$ cat src/rtl/vga_stack_display.sv
`default_nettype none
// +--------------------------------------------------------------------------+
// | vga_stack_display                                                        |
// | 640x480@60 hex text renderer for the stack calculator, 2-stage pipeline, |
// | per-frame input snapshot, colour-bar image mode.                         |
// | Optional build macro: VGA_LEADING_ZERO_BLANK_EN                          |
// | Revision: 1.0                                                            |
// +--------------------------------------------------------------------------+
module vga_stack_display #(
   parameter int          DIGITS   = 15,
   parameter int          ROWS     = 4,
   parameter int          SCALE    = 1,
   parameter int          ORIGIN_X = 16,
   parameter int          ORIGIN_Y = 16,
   parameter logic [11:0] FG       = 12'hFFF,
   parameter logic [11:0] BG       = 12'h00F
) (
   input  logic                       clk,
   input  logic                       rst,
   input  logic [ROWS*DIGITS*4-1:0]   numbers,
   input  logic                       image,
   output logic                       vga_h_sync,
   output logic                       vga_v_sync,
   output logic [3:0]                 vga_R,
   output logic [3:0]                 vga_G,
   output logic [3:0]                 vga_B,
   output logic                       frame_start
);

   localparam int          NW       = ROWS*DIGITS*4;
   localparam int          RW       = DIGITS*4;
   localparam int          CELL     = 8 << SCALE;
   localparam logic [11:0] TX0      = 12'(ORIGIN_X);
   localparam logic [11:0] TX1      = 12'(ORIGIN_X + DIGITS*CELL);
   localparam logic [11:0] TY0      = 12'(ORIGIN_Y);
   localparam logic [11:0] TY1      = 12'(ORIGIN_Y + ROWS*CELL);
   localparam logic [11:0] LAST_DIG = 12'(DIGITS - 1);

   function automatic logic [63:0] glyph_of(input logic [3:0] d);
      logic [63:0] g;
      case (d)
         4'h0: g = 64'h7CC6CED6E6C67C00;
         4'h1: g = 64'h30703030303_0FC00;
         4'h2: g = 64'h78CC0C3860C0FC00;
         4'h3: g = 64'h78CC0C380CCC7800;
         4'h4: g = 64'h1C3C6CCCFE0C0C00;
         4'h5: g = 64'hFCC0F80C0CCC7800;
         4'h6: g = 64'h3860C0F8CCCC7800;
         4'h7: g = 64'hFCCC0C1830303000;
         4'h8: g = 64'h78CCCC78CCCC7800;
         4'h9: g = 64'h78CCCC7C0C187000;
         4'hA: g = 64'h3078CCCCFCCCCC00;
         4'hB: g = 64'hFC66667C6666FC00;
         4'hC: g = 64'h3C66C0C0C0663C00;
         4'hD: g = 64'hF86C6666666CF800;
         4'hE: g = 64'hFE6268786862FE00;
         default: g = 64'hFE6268786860F000;
      endcase
      return g;
   endfunction

   logic [9:0]    h_q, v_q, h_d, v_d;
   logic          at_origin;
   logic [NW-1:0] snap_num_q, num_eff;
   logic          snap_img_q, img_eff;

   always_comb begin
      h_d = h_q + 10'd1;
      v_d = v_q;
      if (h_q == 10'd799) begin
         h_d = 10'd0;
         v_d = (v_q == 10'd524) ? 10'd0 : v_q + 10'd1;
      end
   end

   // The pixel at (0,0) already belongs to the new frame, so it sees the live inputs.
   assign at_origin = (h_q == 10'd0) && (v_q == 10'd0);
   assign num_eff   = at_origin ? numbers : snap_num_q;
   assign img_eff   = at_origin ? image   : snap_img_q;

   always_ff @(posedge clk or posedge rst) begin
      if (rst) begin
         h_q        <= '0;
         v_q        <= '0;
         snap_num_q <= '0;
         snap_img_q <= 1'b0;
      end else begin
         h_q <= h_d;
         v_q <= v_d;
         if (at_origin) begin
            snap_num_q <= numbers;
            snap_img_q <= image;
         end
      end
   end

   logic [11:0]   x, y, rx, ry, col, row, didx;
   logic [RW-1:0] row_val;
   logic          act_d, txt_d, blank_d, img1_d, hs1_d, vs1_d, fs1_d;
   logic [2:0]    gx_d, gy_d, bar_d;
   logic [3:0]    nib_d;

   always_comb begin
      x       = {2'b00, h_q};
      y       = {2'b00, v_q};
      rx      = x - TX0;
      ry      = y - TY0;
      col     = rx >> (3 + SCALE);
      row     = ry >> (3 + SCALE);
      didx    = LAST_DIG - col;
      row_val = RW'(num_eff >> (row * RW));
      nib_d   = 4'(row_val >> {didx, 2'b00});
`ifdef VGA_LEADING_ZERO_BLANK_EN
      blank_d = (didx != 12'd0) && ((row_val >> {didx, 2'b00}) == '0);
`else
      blank_d = 1'b0;
`endif
      gx_d    = rx[SCALE+2:SCALE];
      gy_d    = ry[SCALE+2:SCALE];
      act_d   = (h_q < 10'd640) && (v_q < 10'd480);
      txt_d   = (x >= TX0) && (x < TX1) && (y >= TY0) && (y < TY1);
      bar_d   = 3'(h_q / 10'd80);
      img1_d  = img_eff;
      hs1_d   = !((h_q >= 10'd656) && (h_q <= 10'd751));
      vs1_d   = !((v_q >= 10'd490) && (v_q <= 10'd491));
      fs1_d   = at_origin;
   end

   logic        act_q, txt_q, blank_q, img1_q, hs1_q, vs1_q, fs1_q;
   logic [2:0]  gx_q, gy_q, bar_q;
   logic [3:0]  nib_q;
   logic [63:0] glyph;
   logic [7:0]  glyph_row;
   logic        pix_on;
   logic [11:0] rgb_d, rgb_q;
   logic        hs_q, vs_q, fs_q;

   always_comb begin
      glyph     = glyph_of(nib_q);
      glyph_row = 8'(glyph >> {3'd7 - gy_q, 3'b000});
      pix_on    = glyph_row[3'd7 - gx_q];
      rgb_d     = 12'h000;
      if (act_q) begin
         if (img1_q)
            rgb_d = {{4{~bar_q[1]}}, {4{~bar_q[2]}}, {4{~bar_q[0]}}};
         else if (txt_q && !blank_q && pix_on)
            rgb_d = FG;
         else
            rgb_d = BG;
      end
   end

   always_ff @(posedge clk or posedge rst) begin
      if (rst) begin
         act_q   <= 1'b0;
         txt_q   <= 1'b0;
         blank_q <= 1'b0;
         img1_q  <= 1'b0;
         gx_q    <= '0;
         gy_q    <= '0;
         bar_q   <= '0;
         nib_q   <= '0;
         hs1_q   <= 1'b1;
         vs1_q   <= 1'b1;
         fs1_q   <= 1'b0;
         rgb_q   <= '0;
         hs_q    <= 1'b1;
         vs_q    <= 1'b1;
         fs_q    <= 1'b0;
      end else begin
         act_q   <= act_d;
         txt_q   <= txt_d;
         blank_q <= blank_d;
         img1_q  <= img1_d;
         gx_q    <= gx_d;
         gy_q    <= gy_d;
         bar_q   <= bar_d;
         nib_q   <= nib_d;
         hs1_q   <= hs1_d;
         vs1_q   <= vs1_d;
         fs1_q   <= fs1_d;
         rgb_q   <= rgb_d;
         hs_q    <= hs1_q;
         vs_q    <= vs1_q;
         fs_q    <= fs1_q;
      end
   end

   assign vga_R       = rgb_q[11:8];
   assign vga_G       = rgb_q[7:4];
   assign vga_B       = rgb_q[3:0];
   assign vga_h_sync  = hs_q;
   assign vga_v_sync  = vs_q;
   assign frame_start = fs_q;

endmodule
`default_nettype wire
$ cat config.mk
export PLATFORM = ihp-sg13g2
export DESIGN_NAME = vga_stack_display
export DESIGN_NICKNAME = d
export VERILOG_FILES = /design/src/rtl/vga_stack_display.sv
export SDC_FILE = /design/constraint.sdc
export NUM_CORES = 1
export LEC_CHECK = 0
export BUFFER_PORTS_ARGS = -buffer_cell sg13g2_buf_4
export CORE_AREA = 18 18 263 388
export CTS_CLUSTER_SIZE = 4
export DETAILED_ROUTE_END_ITERATION = 10
export DIE_AREA = 0 0 281 406
export SYNTH_ARGS = -nofsm -noshare
export SYNTH_HDL_FRONTEND = slang
export SYNTH_SLANG_ARGS = --single-unit
$ cat constraint.sdc
create_clock -name clk -period 6.49 [get_ports clk]
set_input_delay 1.298 -clock clk [delete_from_list [all_inputs] [get_ports clk]]
set_output_delay 1.298 -clock clk [all_outputs]
set_load 0.02 [all_outputs]
$ cat ihp-sg13g2_excerpts/config.mk
# From ihp-sg13g2/config.mk (excerpt)
# The design's config.mk overrides what is set with ?=.
export DONT_USE_CELLS += \
sg13g2_lgcp_1 \
sg13g2_sighold \
sg13g2_slgcp_1 \
sg13g2_dfrbp_2
export IO_PLACER_V ?= Metal2
export IO_PLACER_H ?= Metal3
export MIN_ROUTING_LAYER    ?= Metal2
export MAX_ROUTING_LAYER    ?= Metal5
$ cat ihp-sg13g2_excerpts/tech.lef
# From ihp-sg13g2/lef/sg13g2_tech.lef (excerpt)
LAYER Metal1
  TYPE ROUTING ;
  DIRECTION HORIZONTAL ;
  PITCH 0.42 ;
  WIDTH 0.16 ;
END Metal1
LAYER Metal2
  TYPE ROUTING ;
  DIRECTION VERTICAL ;
  PITCH 0.48 ;
  WIDTH 0.20 ;
END Metal2
LAYER Metal3
  TYPE ROUTING ;
  DIRECTION HORIZONTAL ;
  PITCH 0.42 ;
  WIDTH 0.20 ;
END Metal3
LAYER Metal4
  TYPE ROUTING ;
  DIRECTION VERTICAL ;
  PITCH 0.48 ;
  WIDTH 0.20 ;
END Metal4
LAYER Metal5
  TYPE ROUTING ;
  DIRECTION HORIZONTAL ;
  PITCH 0.42 ;
  WIDTH 0.20 ;
END Metal5
# From ihp-sg13g2/lef/sg13g2_stdcell.lef (excerpt)
SITE CoreSite
  CLASS CORE ;
  SIZE 0.48 BY 3.78 ;
END CoreSite
$ cat ihp-sg13g2_excerpts/setRC.tcl
# From ihp-sg13g2/setRC.tcl (excerpt)
# kohm/um and pF/um, for estimates until the routed wires are extracted.
set_layer_rc -layer Metal2 -resistance 2.53519E-03 -capacitance 1.69121E-04
set_layer_rc -layer Metal3 -resistance 1.54329E-03 -capacitance 1.82832E-04
set_layer_rc -layer Metal4 -resistance 6.31424E-04 -capacitance 1.66454E-04
set_layer_rc -layer Metal5 -resistance 6.84051E-04 -capacitance 8.57431E-05
set_wire_rc -signal -resistance 2.07259E-03 -capacitance 1.73072E-04
set_wire_rc -clock -resistance 2.48603E-03 -capacitance 1.44812E-04
$ cat ihp-sg13g2_excerpts/cells.lib
/* Parts of the Liberty data used for synthesis and timing (excerpt, values as in the source).
   Cells: for some kinds of gate, the type with the most total area after synthesis (run 1). It also
   covers part of the worst setup path after layout (run 1). Some of that path's arcs have their
   delay table, in full. Of an arc's conditions, only those that set its delay on the path are kept.
   Other cells, attributes and tables are omitted. */
/* ihp-sg13g2/lib/sg13g2_stdcell_typ_1p20V_25C.lib */
library (sg13g2_stdcell_typ_1p20V_25C) {
  delay_model : table_lookup;
  capacitive_load_unit (1,pf);
  leakage_power_unit : "1pW";
  time_unit : "1ns";
  voltage_unit : "1V";
  input_threshold_pct_fall : 50;
  input_threshold_pct_rise : 50;
  nom_temperature : 25;
  nom_voltage : 1.2;
  output_threshold_pct_fall : 50;
  output_threshold_pct_rise : 50;
  slew_lower_threshold_pct_fall : 20;
  slew_lower_threshold_pct_rise : 20;
  slew_upper_threshold_pct_fall : 80;
  slew_upper_threshold_pct_rise : 80;
  operating_conditions (sg13g2_stdcell_typ_1p20V_25C) {
    process : 1;
    temperature : 25;
    voltage : 1.2;
  }
  lu_table_template (TIMING_DELAY_7x7ds1) {
    variable_1 : input_net_transition;
    variable_2 : total_output_net_capacitance;
  }
  cell (sg13g2_a21oi_1) {
    area : 9.072;
    cell_leakage_power : 114.477;
    pin (Y) {
      direction : "output";
      function : "!((A1*A2)+B1)";
    }
    pin (A1) {
      direction : "input";
      capacitance : 0.00301392;
    }
    pin (A2) {
      direction : "input";
      capacitance : 0.00304949;
    }
    pin (B1) {
      direction : "input";
      capacitance : 0.00287829;
    }
  }
  cell (sg13g2_dfrbpq_1) {
    area : 48.9888;
    cell_leakage_power : 510.516;
    pin (Q) {
      direction : "output";
      function : "IQ";
    }
    pin (CLK) {
      direction : "input";
      capacitance : 0.00276968;
    }
    pin (D) {
      direction : "input";
      capacitance : 0.00141962;
    }
    pin (RESET_B) {
      direction : "input";
      capacitance : 0.00508666;
    }
    ff (IQ,IQN) {
      clear : "RESET_B'";
      clocked_on : "CLK";
      next_state : "D";
    }
  }
  cell (sg13g2_mux2_1) {
    area : 18.144;
    cell_leakage_power : 246.339;
    pin (X) {
      direction : "output";
      function : "(!S*A0)+(S*A1)";
      timing () {
        related_pin : "S";
        timing_sense : negative_unate;
        timing_type : combinational;
        when : "(A0 * !A1)";
        cell_fall (TIMING_DELAY_7x7ds1) {
          index_1 ("0.0186, 0.0966, 0.174, 0.3294, 0.6408, 1.263, 2.5074");
          index_2 ("0.001, 0.0234, 0.039, 0.0648, 0.108, 0.18, 0.3");
          values ( \
            "0.138607, 0.204684, 0.240811, 0.299048, 0.395457, 0.555442, 0.821987", \
            "0.171992, 0.237997, 0.274246, 0.332492, 0.428918, 0.58914, 0.855724", \
            "0.193266, 0.259153, 0.295551, 0.353757, 0.450214, 0.610351, 0.876965", \
            "0.223782, 0.289763, 0.326061, 0.384371, 0.480781, 0.640974, 0.90745", \
            "0.268417, 0.334422, 0.370815, 0.429111, 0.525507, 0.685743, 0.952196", \
            "0.330238, 0.396961, 0.433315, 0.491585, 0.588106, 0.748273, 1.01484", \
            "0.412935, 0.481315, 0.517845, 0.576458, 0.672935, 0.833431, 1.0999" \
          );
        }
      }
    }
    pin (A0) {
      direction : "input";
      capacitance : 0.00278055;
    }
    pin (A1) {
      direction : "input";
      capacitance : 0.00288461;
    }
    pin (S) {
      direction : "input";
      capacitance : 0.00505031;
    }
  }
  cell (sg13g2_nand3_1) {
    area : 9.072;
    pin (Y) {
      direction : "output";
      function : "!(A*B*C)";
      timing () {
        related_pin : "C";
        timing_sense : negative_unate;
        timing_type : combinational;
        cell_fall (TIMING_DELAY_7x7ds1) {
          index_1 ("0.0186, 0.0966, 0.174, 0.3294, 0.6408, 1.263, 2.5074");
          index_2 ("0.001, 0.0234, 0.039, 0.0648, 0.108, 0.18, 0.3");
          values ( \
            "0.0571511, 0.192513, 0.285443, 0.439264, 0.696317, 1.12471, 1.839", \
            "0.0828929, 0.223763, 0.317191, 0.471129, 0.728545, 1.15743, 1.87152", \
            "0.099889, 0.250183, 0.344842, 0.499122, 0.756678, 1.18554, 1.8998", \
            "0.123249, 0.295429, 0.395541, 0.55316, 0.811579, 1.24064, 1.95658", \
            "0.153729, 0.37037, 0.482429, 0.65214, 0.919915, 1.35218, 2.06685", \
            "0.191117, 0.4857, 0.621321, 0.817591, 1.11162, 1.56554, 2.29138", \
            "0.248953, 0.650458, 0.832689, 1.07665, 1.42319, 1.93123, 2.70611" \
          );
        }
      }
    }
    pin (A) {
      direction : "input";
      capacitance : 0.00287977;
    }
    pin (B) {
      direction : "input";
      capacitance : 0.00300949;
    }
    pin (C) {
      direction : "input";
      capacitance : 0.00297917;
    }
  }
  cell (sg13g2_nor2_1) {
    area : 7.2576;
    cell_leakage_power : 82.9235;
    pin (Y) {
      direction : "output";
      function : "!(A+B)";
    }
    pin (A) {
      direction : "input";
      capacitance : 0.00304068;
    }
    pin (B) {
      direction : "input";
      capacitance : 0.00291906;
    }
  }
  cell (sg13g2_nor4_2) {
    area : 21.7728;
    pin (Y) {
      direction : "output";
      function : "!(A+B+C+D)";
      timing () {
        related_pin : "A";
        timing_sense : negative_unate;
        timing_type : combinational;
        cell_rise (TIMING_DELAY_7x7ds1) {
          index_1 ("0.0186, 0.0966, 0.174, 0.3294, 0.6408, 1.263, 2.5074");
          index_2 ("0.001, 0.0468, 0.078, 0.1296, 0.216, 0.36, 0.6");
          values ( \
            "0.111204, 0.386114, 0.570494, 0.875226, 1.38517, 2.23498, 3.65122", \
            "0.13666, 0.41212, 0.597162, 0.9026, 1.41326, 2.26325, 3.67965", \
            "0.153314, 0.431654, 0.616906, 0.92241, 1.43355, 2.28362, 3.69974", \
            "0.175937, 0.465974, 0.651832, 0.95763, 1.47227, 2.31937, 3.73643", \
            "0.202236, 0.523651, 0.715443, 1.02435, 1.53574, 2.3867, 3.80406", \
            "0.226634, 0.61119, 0.819002, 1.14323, 1.66535, 2.51877, 3.93516", \
            "0.251214, 0.738489, 0.981652, 1.3404, 1.89618, 2.77534, 4.20275" \
          );
        }
      }
    }
    pin (A) {
      direction : "input";
      capacitance : 0.00575888;
    }
    pin (B) {
      direction : "input";
      capacitance : 0.00571716;
    }
    pin (C) {
      direction : "input";
      capacitance : 0.00567206;
    }
    pin (D) {
      direction : "input";
      capacitance : 0.00553397;
    }
  }
  cell (sg13g2_o21ai_1) {
    area : 9.072;
    cell_leakage_power : 126.64;
    pin (Y) {
      direction : "output";
      function : "!((A1+A2)*B1)";
    }
    pin (A1) {
      direction : "input";
      capacitance : 0.00337155;
    }
    pin (A2) {
      direction : "input";
      capacitance : 0.0033406;
    }
    pin (B1) {
      direction : "input";
      capacitance : 0.00320963;
    }
  }
}
# --- Word level (Yosys, flattened, before mapping) ---
# Memory sizes are Yosys's and may differ from the RTL's.
# Index checks and enable logic that the tools add are counted.
word_totals:
  output_inout_bits: 15
  ff_bits: 294
  inputBits: 243
  elab_cells: 67
  rom_bits: 768
  n_memories: 1
memory_table:
  columns: ["memory", "depth", "width", "read_ports", "rd_ports_with_merged_regs", "write_ports", "line_no", "rtl"]
  rows:
  - ["(no name shown)", 16, 48, 1, 0, 0, "41", "case (d)"]
op_classes:
  mux: 9
  n_eq_ne: 2
  order_cmp: 11
  n_reduce_logical: 12
  multipliers: 1
  shifts: 3
  bitwise: 3
  div: 1
  add_sub_neg: 7
op_table:
  columns: ["operator", "n"]
  rows:
  - ["$mux 240", 1]
  - ["$shr 240x14->60", 1]
  - ["$shr 64x6->8", 1]
  - ["$shr 60x14->4", 1]
  - ["$mux 12", 3]
  - ["$sub 10x5->11 const B", 2]
  - ["$add 10x1->10 const B", 2]
  - ["$eq 10x10->1 const B", 2]
  - ["$ge 10x5->1 const B", 2]
  - ["$logic_not 10->1", 2]
  - ["$lt 10x9->1 const B", 2]
  - ["$mux 10", 2]
  - ["$mul 8x4->12 const B", 1]
  - ["$div 10x7->10 const B", 1]
  - ["$ge 10x10->1 const B", 1]
  - ["$ge 10x9->1 const B", 1]
  - ["$le 10x10->1 const B", 1]
  - ["$le 10x9->1 const B", 1]
  - ["$lt 10x10->1 const B", 1]
  - ["$lt 10x7->1 const B", 1]
  - ["$sub 4x8->9 const A", 1]
  - ["$logic_and 1x1->1", 8]
  - ["$sub 3x3->3 const A", 2]
  - ["$lt 3x4->1 const B", 1]
  - ["4 further kinds", 8]

# --- Depth between registers and ports, before layout ---
# Gate-level depths: netlist (run 1).
depth:
  ltp_word: 8
  mapped_depth: 15
  ltp_nobuf: 9

# --- Least setup slack after synthesis (run 1) ---
# No wires, ideal clock.
synth_timing:
  path_type: "input port to flip-flop"
  startpoint: "input numbers[192]"
  endpoint: "register nib_q[0]"
  t_arrival_ns: 1.845
  required_time_ns: 6.356
  setup_ns: 0.134
  cell_stages: 6
  setup_slack_ns: 4.511
  n_path_buf: 0
  cell_sequence: "nor4_1 mux2_1 or4_1 a221oi_1 a221oi_1 nand4_1"
synth_between:
  elab_chain_len: 3
synth_lines:
  columns: ["element", "line_no", "rtl"]
  rows:
  - ["from (decl)", "20", "input logic [ROWS*DIGITS*4-1:0] numbers,"]
  - ["$mux 240", null, null]
  - ["$shr 240x14->60", "111", "row_val = RW'(num_eff >> (row * RW));"]
  - ["$shr 60x14->4", "112", "nib_d = 4'(row_val >> {didx, 2'b00});"]
  - ["net nib_d[0]", "101", "logic [3:0] nib_d;"]
  - ["to (signal assigned)", "178", "nib_q <= nib_d;"]
  - ["to (decl)", "131", "logic [3:0] nib_q;"]
# The timed path passes the listed nets, and every way through them passes these cells.
# A chain may end at the register's enable or synchronous reset.

# --- Worst setup path in the final report (run 1) ---
layout_timing:
  startpoint: "register h_q[7]"
  endpoint: "register nib_q[0]"
layout_between:
  elab_chain_len: 5
  elab_cells_between_ends: 7
  cone_classes: "add/sub (2); shift (2); mux (1); reduce/logical (2)"
layout_lines:
  columns: ["element", "line_no", "rtl"]
  rows:
  - ["from (decl)", "62", "logic [9:0] h_q, v_q, h_d, v_d;"]
  - ["from (signal assigned)", "83", "h_q <= '0;"]
  - ["from (signal assigned)", "88", "h_q <= h_d;"]
  - ["$logic_not 10->1", "77", "assign at_origin = (h_q == 10'd0) && (v_q == 10'd0);"]
  - ["$logic_and 1x1->1", "77", null]
  - ["$mux 240", null, null]
  - ["net num_eff[32]", "64", "logic [NW-1:0] snap_num_q, num_eff;"]
  - ["$shr 240x14->60", "111", null]
  - ["$shr 60x14->4", "112", null]
  - ["net nib_d[0]", "101", null]
# The timed path passes the listed nets, and every way through them passes these cells.

# --- Cells and area after synthesis (run 1), for the excerpt's cell types ---
synth_cell_usage:
  columns: ["lib_cell", "n", "area_um2"]
  rows:
  - ["dfrbpq_1", 285, 13961.8]
  - ["mux2_1", 245, 4445.3]
  - ["o21ai_1", 116, 1052.4]
  - ["a21oi_1", 70, 635.0]
  - ["nor2_1", 84, 609.6]
  - ["nand3_1", 31, 281.2]
  - ["nor4_2", 2, 43.5]
  - ["other types (29)", 515, 5647.4]
  - ["all cells", 1348, 26676.3]

# --- Cell delays on the worst setup path of the routed design (run 1) ---
# With extracted wires. A load is pins plus wire; the timer also models wire resistance, so a delay can differ from the table's value at that load.
layout_launch:
  path_type: "flip-flop to flip-flop"
  launch_clk_at_ns: 0.3044
layout_path_arcs:
  columns: ["lib_cell", "arc", "edge_in_out", "wire_delay_in_ns", "input_transition_ns", "output_load_pF", "cell_delay_ns", "out_arrival_ns"]
  rows:
  - ["dfrbpq_1", "CLK->Q", "rise->fall", 0.0000, 0.0212, 0.0406, 0.2482, 0.5526]
  - ["nor4_2", "A->Y", "fall->rise", 0.0009, 0.1295, 0.0102, 0.1990, 0.7524]
  - ["nand3_1", "C->Y", "rise->fall", 0.0001, 0.1507, 0.0138, 0.1789, 0.9314]
  - ["or3_1", "C->X", "fall->fall", 0.0003, 0.1425, 0.0474, 0.2887, 1.2204]
  - ["inv_16", "A->Y", "fall->rise", 0.0002, 0.1618, 0.0347, 0.0498, 1.2704]
  - ["buf_1", "A->X", "rise->rise", 0.0014, 0.0401, 0.0362, 0.1602, 1.4320]
  - ["buf_1", "A->X", "rise->rise", 0.0006, 0.1530, 0.0612, 0.2698, 1.7023]
  - ["buf_1", "A->X", "rise->rise", 0.0008, 0.2533, 0.0493, 0.2588, 1.9619]
  - ["buf_1", "A->X", "rise->rise", 0.0009, 0.2061, 0.0452, 0.2376, 2.2004]
  - ["buf_1", "A->X", "rise->rise", 0.0005, 0.1896, 0.0392, 0.2178, 2.4188]
  - ["mux2_1", "S->X", "rise->fall", 0.0001, 0.1651, 0.0089, 0.2140, 2.6329]
  - ["mux4_1", "A3->X", "fall->fall", 0.0001, 0.0502, 0.0082, 0.2102, 2.8432]
  - ["nand2b_1", "A_N->Y", "fall->fall", 0.0001, 0.0575, 0.0044, 0.0931, 2.9364]
  - ["nand3b_1", "C->Y", "fall->rise", 0.0000, 0.0682, 0.0057, 0.0663, 3.0027]
  - ["nand4_1", "D->Y", "rise->fall", 0.0001, 0.0519, 0.0032, 0.1114, 3.1142]
layout_capture:
  t_arrival_ns: 3.1142
  required_time_ns: 6.6654
  setup_slack_ns: 3.5513

==> results of run 1 <==
cells in the mapped netlist:
master	n	share of area, %
nor3_1	39	1.3
nand3b_1	8	0.38
buf_2	22	0.75
mux4_1	18	2.6
inv_2	1	0.027
nand3_1	31	1.1
or4_1	6	0.33
xor2_1	3	0.16
nand2b_1	39	1.3
and2_1	18	0.61
nor2_1	84	2.3
and4_1	3	0.16
a21oi_1	70	2.4
a21o_1	13	0.62
mux2_1	245	17
nor3_2	1	0.061
mux2_2	1	0.075
nor4_1	18	0.73
o21ai_1	116	3.9
dfrbpq_1	285	52
buf_8	8	0.71
nand2_1	70	1.9
buf_1	69	1.9
xnor2_1	12	0.65
nor2b_1	19	0.65
or3_1	7	0.33
nor4_2	2	0.16
a22oi_1	21	0.85
nand4_1	17	0.69
inv_16	1	0.13
buf_16	3	0.51
and3_1	3	0.14
a221oi_1	26	1.4
or2_1	16	0.54
buf_4	16	0.87
inv_1	37	0.75
sequential cells by signal, summed over array words and instances, names as in the netlist, 3 cells and up:
signal / cells
h_q: 10
gy_q: 3
bar_q: 3
nib_q: 4
v_q: 10
snap_num_q: 240
rgb_q: 3
gx_q: 3
where the power goes:
group	total [W]	switching (W)	internal, W
registers	0.00242	0.0000236	0.00240
logic	0.000195	0.0000746	0.000121
clock network	0.00291	0.000747	0.00216
kinds of logic (layout without fill, tap and decap cells):
| family | after synthesis | count (layout) |
|---|---|---|
| XOR/XNOR | 15 | 15 |
| AO/OA/AOI/OAI | 246 | 246 |
| AND/OR/NAND/NOR | 381 | 381 |
| multiplexers | 264 | 264 |
| flip-flops | 285 | 285 |
| buffers and inverters | 157 | 567 |
critical path: cells and delay by family (launching register included):
family / cells / cell delay [ns]
mux: 2 / 0.42
buf+inv: 6 / 1.20
simple gates: 6 / 0.94
flops: 1 / 0.25
layer usage:
layer	track usage [%]	part of all wire (%)	up-vias
Metal1	-	-	5885
Metal2	19.0	48	5621
Metal3	13.3	47	439
Metal4	0.515	4.7	2
Metal5	0	0.0028	-
worst max-delay path by stage:
stage,startpoint,end,depth (start not counted)
finish,h_q[7]$_DFF_PP0_,nib_q[0]$_DFF_PP0_,14
global route,h_q[8]$_DFF_PP0_,nib_q[0]$_DFF_PP0_,14
CTS,v_q[4]$_DFFE_PP0P_,nib_q[0]$_DFF_PP0_,14
detailed placement,rst,snap_num_q[238]$_DFF_PP0_,7
global placement,rst,snap_num_q[179]$_DFF_PP0_,7
floorplan,rst,act_q$_DFF_PP0_,1
through the flow:
step | hold WS, ns | setup WS (ns)
final | 0.186 | 3.55
after global placement | 0.185 | 3.63
after floorplan | 0.184 | 0.175
after detailed placement | 0.184 | 3.54
after global routing | 0.174 | 3.39
after CTS | 0.175 | 3.59
layout make-up:
cell class	count	share of cell area, %
inverters	39	0.698
repair buffers	429	14.3
clock buffers	97	12.6
flip-flops and latches	285	40.1
clock inverters	2	0.0365
multi-input cells	906	32.2
==> results.py, run 1 <==
metrics = {
    "detailed_routing": {
        "dr_total_vias": 11947,
        "route.metal4.wl_mm": 3.35,
        "drc": 0,
        "firstDrtPassIters": 4,
        "via_per_inst": 6.80,
        "antenna_left": 0,
        "wl_per_cell_um": 40.1,
        "wirelength_mm": 70.5,
        "wl_metal2_mm": 34.2,
        "drt_iter0_markers": 835,
        "wl_metal3_mm": 33.0,
    },
    "finish": {
        "fin_area_um2": 34800,
        "fillers": 5349,
        "multi_input_area_um2": 11200,
        "drive_above_1_share_pct": 20.5,
        "antenna_cells": 0,
        "final_util_pct": 38.9,
        "final_common_cell": "dfrbpq_1",
        "layout.nets": 1993,
        "finalNonFillerCells": 1758,
        "seq_area_um2": 14000,
        "mostFrequentLayoutCells": "285 x dfrbpq_1, 257 x buf_4, 245 x mux2_1",
        "area_delta_synth_final_pct": 30.5,
    },
    "global_route": {
        "grt_max_degree": 17,
        "grt_pass1_vias": 12682,
        "grt_overflow_total": 0,
        "antenna_found_initial": 0,
        "grt_pass1_wl_mm": 102,
        "grt_use_total_pct": 8.05,
    },
    "status": {
        "violations": "fanout limit",
        "status": "finished, violations left",
    },
    "die": {
        "start_util_pct": 29.8,
        "die_y_um": 406,
        "die-area_um2": 114000,
        "die_x_um": 281,
        "design.core.area_um2": 89600,
        "tapCellCount": 0,
        "io_pins": 258,
        "num_rows": 97,
    },
    "logic_synthesis": {
        "ys_ff_latch": 285,
        "synth_cell_types": 36,
        "synth_mux_area_share_pct": 19.3,
        "synth_comb_area_leader": "multiplexers",
        "synth_area_um2": 26700,
        "synth_compound_area_share_pct": 9.21,
        "synth.yosys.seq_area_share_pct": 52.3,
        "synthCells": 1348,
        "syn_area_per_cell_um2": 19.8,
        "synth_nets": 1591,
        "synth_simple_gate_area_share_pct": 12.7,
        "yosys_warnings": 1,
        "yosys.area_share.xor_xnor_pct": 0.816,
    },
    "timing": {
        "post-route-period-util_pct": 45.3,
        "finalHoldViolCount": 0,
        "period_needed_ns": 2.94,
        "max_slew_margin_pct": 53.8,
        "tightest_slew_ns": 1.16,
        "drv_fanout": 1,
        "worst_clock_skew_ns": 0.0128,
        "setup_viol": 0,
        "max_freq_mhz": 340,
        "drv_slew": 0,
        "rsz0062_at_grt": "false",
        "final.setup.tns_ns": 0,
    },
    "clocking": {
        "hold_buffers": 0,
        "cts_sinks": 285,
        "cts-root-buf": "buf_16",
        "cts_setup_buffers": 0,
        "cts_buffers": 89,
        "cts_max_level": 4,
        "clk_pin_slew_ns": 0.02,
        "cts_tree": "built",
        "cts_buffer_depth": 3,
        "cts_resized": 0,
        "insertion_delay_ns": 0.32,
    },
    "placement": {
        "io_buffers": 257,
        "place_inst": 1659,
        "place_congestion": 0.568,
        "placed_area_um2": 30400,
        "hpwl_mm": 57.5,
    },
    "min_path": {
        "hp-class": "reg2reg",
        "min_from": "hs1_q$_DFF_PP1_",
        "timing.hold.worst_endpoint": "vga_h_sync$_DFF_PP1_",
        "whs_path_depth": 0,
    },
    "run": {
        "cap_violations": 0,
    },
    "worst_setup_path": {
        "crit_top_cell": "buf_1",
        "max_stage_delay_ns": 0.29,
        "cp_data_required_time_ns": 6.67,
        "cpMaxStageDelayCell": "or3_1",
        "cp-start-kind": "flip-flop",
        "critPathArrivalTime_ns": 3.11,
        "r2r_slack_ns": 3.55,
        "path_class": "reg2reg",
        "end_kind": "flip-flop",
        "crit_fanout": 8,
        "r2r_start": "h_q[7]$_DFF_PP0_",
        "crit_chain": "nor4_2 > nand3_1 > or3_1 > inv_16 > buf_1 > buf_1 > buf_1 > buf_1 > buf_1 > mux2_1 > mux4_1 > nand2b_1 > nand3b_1 > nand4_1",
        "r2r-end": "nib_q[0]$_DFF_PP0_",
        "reg2reg_depth": 14,
    },
    "power": {
        "power.leakage_nw": 3730,
        "ir_drop_mv": 2.08,
        "finalPower_w": 0.00553,
        "power_density_nw_per_um2": 159,
    },
}
(Power assumes the default switching activity.)
==> run 2: changes to the inputs <==
==> constraint.sdc (replaced) <==
create_clock -name clk -period 2.7 [get_ports clk]
set_input_delay 0.54 -clock clk [delete_from_list [all_inputs] [get_ports clk]]
set_output_delay 0.54 -clock clk [all_outputs]
set_load 0.02 [all_outputs]
==> run 2 against run 1 <==
Net effect: the run still ends with fanout limit unresolved; worst setup slack lost 3.2 ns; global-route usage up 0.078 points; cell area increased by 0.31%; clock-buffer cell count unchanged; sequential power rose by 140%; clock power grew 140%; largest power group unchanged.
==> results.py, run 2 (same netlist as run 1, synthesis figures left out) <==
metrics = {
    "status": {
        "status": "finished, violations left",
        "violations": "fanout limit",
    },
    "detailed_routing": {
        "wl_per_cell_um": 40.4,
        "via_per_inst": 6.84,
        "drt_iter0_markers": 702,
        "dr_total_vias": 12105,
        "drc": 0,
        "antenna_left": 0,
        "wirelength_mm": 71.5,
        "firstDrtPassIters": 5,
    },
    "global_route": {
        "grt_overflow_total": 0,
        "busiest_layer": "Metal2",
        "grt_pass1_wl_mm": 103,
        "metal3_usage_pct": 13.4,
        "grt_use_metal2_pct": 19.2,
        "grt_use_total_pct": 8.13,
        "metal4_usage_pct": 0.477,
        "antenna_found_initial": 0,
        "grt_pass1_vias": 12625,
        "grt_max_degree": 17,
    },
    "power": {
        "p_seq_share_pct": 43.8,
        "power.leakage_nw": 3730,
        "power_density_nw_per_um2": 380,
        "p_clk_share_pct": 52.6,
        "ir_drop_mv": 7.14,
        "power_frac_comb_pct": 3.5,
        "p_int_w": 0.0113,
        "p_sw_share_pct": 15.3,
        "power.net_switching_w": 0.00203,
    },
    "finish": {
        "seq_area_um2": 14000,
        "top_register": "snap_num_q",
        "finalNonFillerCells": 1770,
        "final_common_cell": "dfrbpq_1",
        "area_delta_synth_final_pct": 30.9,
        "reg.largest.list": "snap_num_q x240, h_q x10, v_q x10",
        "multi_input_area_um2": 11200,
        "final_util_pct": 39.0,
        "fillers": 5327,
        "drive_above_1_share_pct": 20.8,
        "antenna_cells": 0,
        "largest_reg_flops": 240,
        "layout.nets": 2005,
        "mostFrequentLayoutCells": "285 x dfrbpq_1, 258 x buf_4, 245 x mux2_1",
    },
    "timing": {
        "setup_viol": 0,
        "max_freq_mhz": 425,
        "period_needed_ns": 2.35,
        "worst_clock_skew_ns": 0.0240,
        "post-route-period-util_pct": 87.2,
        "rsz0062_at_grt": "false",
        "tightest_slew_ns": 0.792,
        "whs_ns": 0.190,
        "finalHoldViolCount": 0,
        "drv_fanout": 1,
        "max_slew_margin_pct": 68.4,
        "drv_slew": 0,
        "final.setup.tns_ns": 0,
    },
    "clocking": {
        "cts_max_level": 4,
        "cts_buffers": 89,
        "cts_tree": "built",
        "cts_resized": 0,
        "cts_setup_buffers": 0,
        "hold_buffers": 0,
        "cts_sinks": 285,
        "insertion_delay_ns": 0.33,
        "clk_pin_slew_ns": 0.02,
        "cts-root-buf": "buf_16",
        "cts_buffer_depth": 3,
    },
    "die": {
        "die-area_um2": 114000,
        "die_x_um": 281,
        "start_util_pct": 29.8,
        "design.core.area_um2": 89600,
        "tapCellCount": 0,
        "die_y_um": 406,
        "io_pins": 258,
        "num_rows": 97,
    },
    "run": {
        "cap_violations": 0,
    },
    "placement": {
        "place_congestion": 0.570,
        "place_inst": 1671,
        "hpwl_mm": 58.1,
        "io_buffers": 257,
    },
    "worst_setup_path": {
        "cp_data_required_time_ns": 2.87,
        "path_class": "reg2reg",
        "crit_fanout": 8,
        "critPathArrivalTime_ns": 2.53,
        "reg2reg_depth": 10,
        "cp-start-kind": "flip-flop",
        "r2r_slack_ns": 0.35,
        "end_kind": "flip-flop",
    },
    "min_path": {
        "whs_path_depth": 0,
        "hp-class": "reg2reg",
    },
}
==> run 2: cell types whose count changed in the layout (fill, tap and decap cells not counted), sizes merged <==
cell  change
buf      +12
==> run 2: through the flow <==
step	instance area [um2]	setup WS [ns]	total power (W)
final	34900	0.346	0.0133
after global routing	34900	0.164	0.0135
after CTS	34900	0.325	0.0133
after detailed placement	30500	0.340	0.00633
after global placement	30500	0.370	0.00632
after floorplan	26700	0.706	0.00603
==> run 2: power by group through the flow <==
| stage | Clock [W] | Sequential [W] | Combinational (W) |
|---|---|---|---|
| after floorplan | 0 | 0.00584 | 0.000183 |
| after global placement | 0 | 0.00585 | 0.000466 |
| after detailed placement | 0 | 0.00586 | 0.000469 |
| after CTS | 0.00700 | 0.00583 | 0.000474 |
| after global routing | 0.00719 | 0.00584 | 0.000506 |
| final | 0.00699 | 0.00583 | 0.000469 |
==> run 2: worst max-delay path, cell delays in order, from the launching register on <==
cell,delay [ns]
dfrbpq_1,0.22
nor4_1,0.28
nand2_1,0.15
or3_1,0.29
inv_16,0.06
buf_1,0.16
buf_1,0.17
mux2_1,0.20
mux4_1,0.25
a221oi_1,0.23
nand4_1,0.19
==> run 2: final cells by class <==
class,instances,share of cell area [%]
Timing Repair Buffer,441,14.6
Clock buffer,97,12.6
Clock inverter,2,0.0364
Inverter,39,0.712
Multi-Input combinational cell,906,32.1
Sequential cell,285,40.0
==> run 2: per-layer routing <==
| metal | vias to the layer above | routed length (um) | part of all wire (%) |
|---|---|---|---|
| Metal5 | - | 17 | 0.024 |
| Metal4 | 4 | 3530 | 4.9 |
| Metal3 | 432 | 33800 | 47 |
| Metal2 | 5761 | 34200 | 48 |
| Metal1 | 5908 | - | - |
==> run 2: worst paths after layout <==
path,start,endpoint
max in group asynchronous,rst,snap_num_q[114]$_DFF_PP0_
worst max-delay path,h_q[9]$_DFF_PP0_,nib_q[2]$_DFF_PP0_
worst min-delay path,vs1_q$_DFF_PP1_,vga_v_sync$_DFF_PP1_
min in group asynchronous,rst,snap_num_q[180]$_DFF_PP0_
worst max register to register,h_q[9]$_DFF_PP0_,nib_q[2]$_DFF_PP0_
worst min register to register,vs1_q$_DFF_PP1_,vga_v_sync$_DFF_PP1_
==> run 3: changes to the inputs <==
--- a/config.mk
+++ b/config.mk
@@ -5,11 +5,11 @@
 export SDC_FILE = /design/constraint.sdc
 export NUM_CORES = 1
 export LEC_CHECK = 0
-export BUFFER_PORTS_ARGS = -buffer_cell sg13g2_buf_4
 export CORE_AREA = 18 18 263 388
 export CTS_CLUSTER_SIZE = 4
 export DETAILED_ROUTE_END_ITERATION = 10
 export DIE_AREA = 0 0 281 406
+export DONT_BUFFER_PORTS = 1
 export SYNTH_ARGS = -nofsm -noshare
 export SYNTH_HDL_FRONTEND = slang
 export SYNTH_SLANG_ARGS = --single-unit
==> run 3 against run 2 <==
Net effect: the flow still finishes with violations (fanout limit); fmax is 3.9% higher; cell area is 10% lower; wire length is 1.2% lower; final cell count is 14% lower; utilization is 4.1 points lower; die area stayed put; critical endpoint is now nib_q[0]$_DFF_PP0_.
==> results.py, run 3 (same netlist as run 1, synthesis figures left out) <==
metrics = {
    "power": {
        "power.leakage_nw": 3890,
        "ir_drop_mv": 7.81,
        "power_density_nw_per_um2": 419,
    },
    "finish": {
        "antenna_cells": 0,
        "area_delta_synth_final_pct": 17.2,
        "multi_input_area_um2": 11200,
        "fillers": 5530,
        "seq_area_um2": 14000,
        "layout.nets": 1756,
        "reg.largest.list": "snap_num_q x240, h_q x10, v_q x10",
        "drive_above_1_share_pct": 8.15,
        "largest_reg_flops": 240,
        "final_common_cell": "dfrbpq_1",
        "finalNonFillerCells": 1521,
        "mostFrequentLayoutCells": "285 x dfrbpq_1, 245 x mux2_1, 173 x buf_1",
        "top_register": "snap_num_q",
    },
    "status": {
        "status": "finished, violations left",
        "violations": "fanout limit",
    },
    "die": {
        "die_x_um": 281,
        "tapCellCount": 0,
        "num_rows": 97,
        "design.core.area_um2": 89600,
        "io_pins": 258,
        "die-area_um2": 114000,
        "die_y_um": 406,
        "start_util_pct": 29.8,
    },
    "timing": {
        "max_freq_mhz": 441,
        "post-route-period-util_pct": 83.9,
        "period_needed_ns": 2.27,
        "drv_fanout": 1,
        "worst_clock_skew_ns": 0.0293,
        "max_slew_margin_pct": 70.6,
        "tightest_slew_ns": 0.737,
        "rsz0062_at_grt": "false",
        "setup_viol": 0,
        "drv_slew": 0,
        "finalHoldViolCount": 0,
        "final.setup.tns_ns": 0,
    },
    "clocking": {
        "cts_buffers": 89,
        "cts-root-buf": "buf_16",
        "cts_tree": "built",
        "insertion_delay_ns": 0.33,
        "cts_buffer_depth": 3,
        "cts_setup_buffers": 0,
        "hold_buffers": 0,
        "cts_sinks": 285,
        "cts_resized": 0,
        "clk_pin_slew_ns": 0.02,
        "cts_max_level": 4,
    },
    "global_route": {
        "grt_use_total_pct": 8.02,
        "grt_max_degree": 17,
        "grt_pass1_wl_mm": 99.5,
        "antenna_found_initial": 0,
        "grt_overflow_total": 0,
        "grt_pass1_vias": 11462,
    },
    "detailed_routing": {
        "wl_per_cell_um": 46.5,
        "antenna_left": 0,
        "drc": 0,
        "firstDrtPassIters": 5,
        "wirelength_mm": 70.7,
        "via_per_inst": 7.49,
        "drt_iter0_markers": 880,
        "dr_total_vias": 11392,
    },
    "placement": {
        "place_congestion": 0.562,
        "io_buffers": 0,
        "hpwl_mm": 57.2,
        "place_inst": 1422,
    },
    "run": {
        "cap_violations": 0,
    },
    "worst_setup_path": {
        "end_kind": "flip-flop",
        "path_class": "reg2reg",
        "crit_fanout": 8,
        "cp-start-kind": "flip-flop",
        "critPathArrivalTime_ns": 2.47,
        "cp_data_required_time_ns": 2.90,
    },
    "min_path": {
        "hp-class": "reg2reg",
    },
}
## run 3: cell count changes in the layout (fill, tap and decap cells not counted)
cell | before | now
buf_2 | 5 | 17
buf_4 | 258 | 2
buf_1 | 178 | 173
## run 3: final cells by class
class,instances,area share (%)
clock buffer,97,14.1
clock inverter,2,0.0406
inverter,39,0.795
multi-input combinational,906,35.9
sequential,285,44.6
timing repair buffer,192,4.60
## run 3: power by group
group | switching [W] | internal, W | total [W]
clock network | 0.00182 | 0.00519 | 0.00702
registers | 0.0000611 | 0.00577 | 0.00583
logic | 0.000123 | 0.000125 | 0.000247
## run 3: path summary, 6_finish.rpt
| kind | slack [ns] | depth (start not counted) | start | to |
|---|---|---|---|---|
| worst max-delay path | 0.43 | 11 | h_q[5]$_DFF_PP0_ | nib_q[0]$_DFF_PP0_ |
| worst min-delay path | 0.19 | 0 | fs1_q$_DFF_PP0_ | frame_start$_DFF_PP0_ |
| worst max register to register | 0.43 | 11 | h_q[5]$_DFF_PP0_ | nib_q[0]$_DFF_PP0_ |
| worst min register to register | 0.19 | 0 | fs1_q$_DFF_PP0_ | frame_start$_DFF_PP0_ |
| max in group asynchronous | 1.44 | 5 | rst | snap_num_q[198]$_DFF_PP0_ |
| min in group asynchronous | 0.49 | 2 | rst | snap_num_q[60]$_DFF_PP0_ |
## run 3: metal layers
| metal | routed length (um) | up-vias | track usage [%] |
|---|---|---|---|
| Metal1 | - | 5409 | - |
| Metal2 | 33800 | 5429 | 19.2 |
| Metal3 | 33000 | 537 | 13.1 |
| Metal4 | 3780 | 17 | 0.474 |
| Metal5 | 71 | - | 0 |
## run 3: stage by stage
stage	utilization, %	hold WS [ns]	power (W)	setup WS (ns)	area, um2
finish	34.9	0.190	0.0131	0.434	31300
global route	34.9	0.183	0.0133	0.268	31300
CTS	34.9	0.188	0.0131	0.477	31300
detailed placement	30.0	0.186	0.00610	0.463	26900
global placement	30.0	0.185	0.00610	0.495	26900
floorplan	-	0.184	0.00603	0.706	26700
## run 3: worst max-delay path, cell delays in order, from the launching register on
cell	delay (ns)
dfrbpq_1	0.24
nor4_2	0.17
nand3_1	0.19
or3_1	0.31
inv_16	0.06
buf_2	0.14
buf_1	0.22
mux2_1	0.21
or4_1	0.28
a221oi_1	0.15
a221oi_1	0.08
nand4_1	0.09
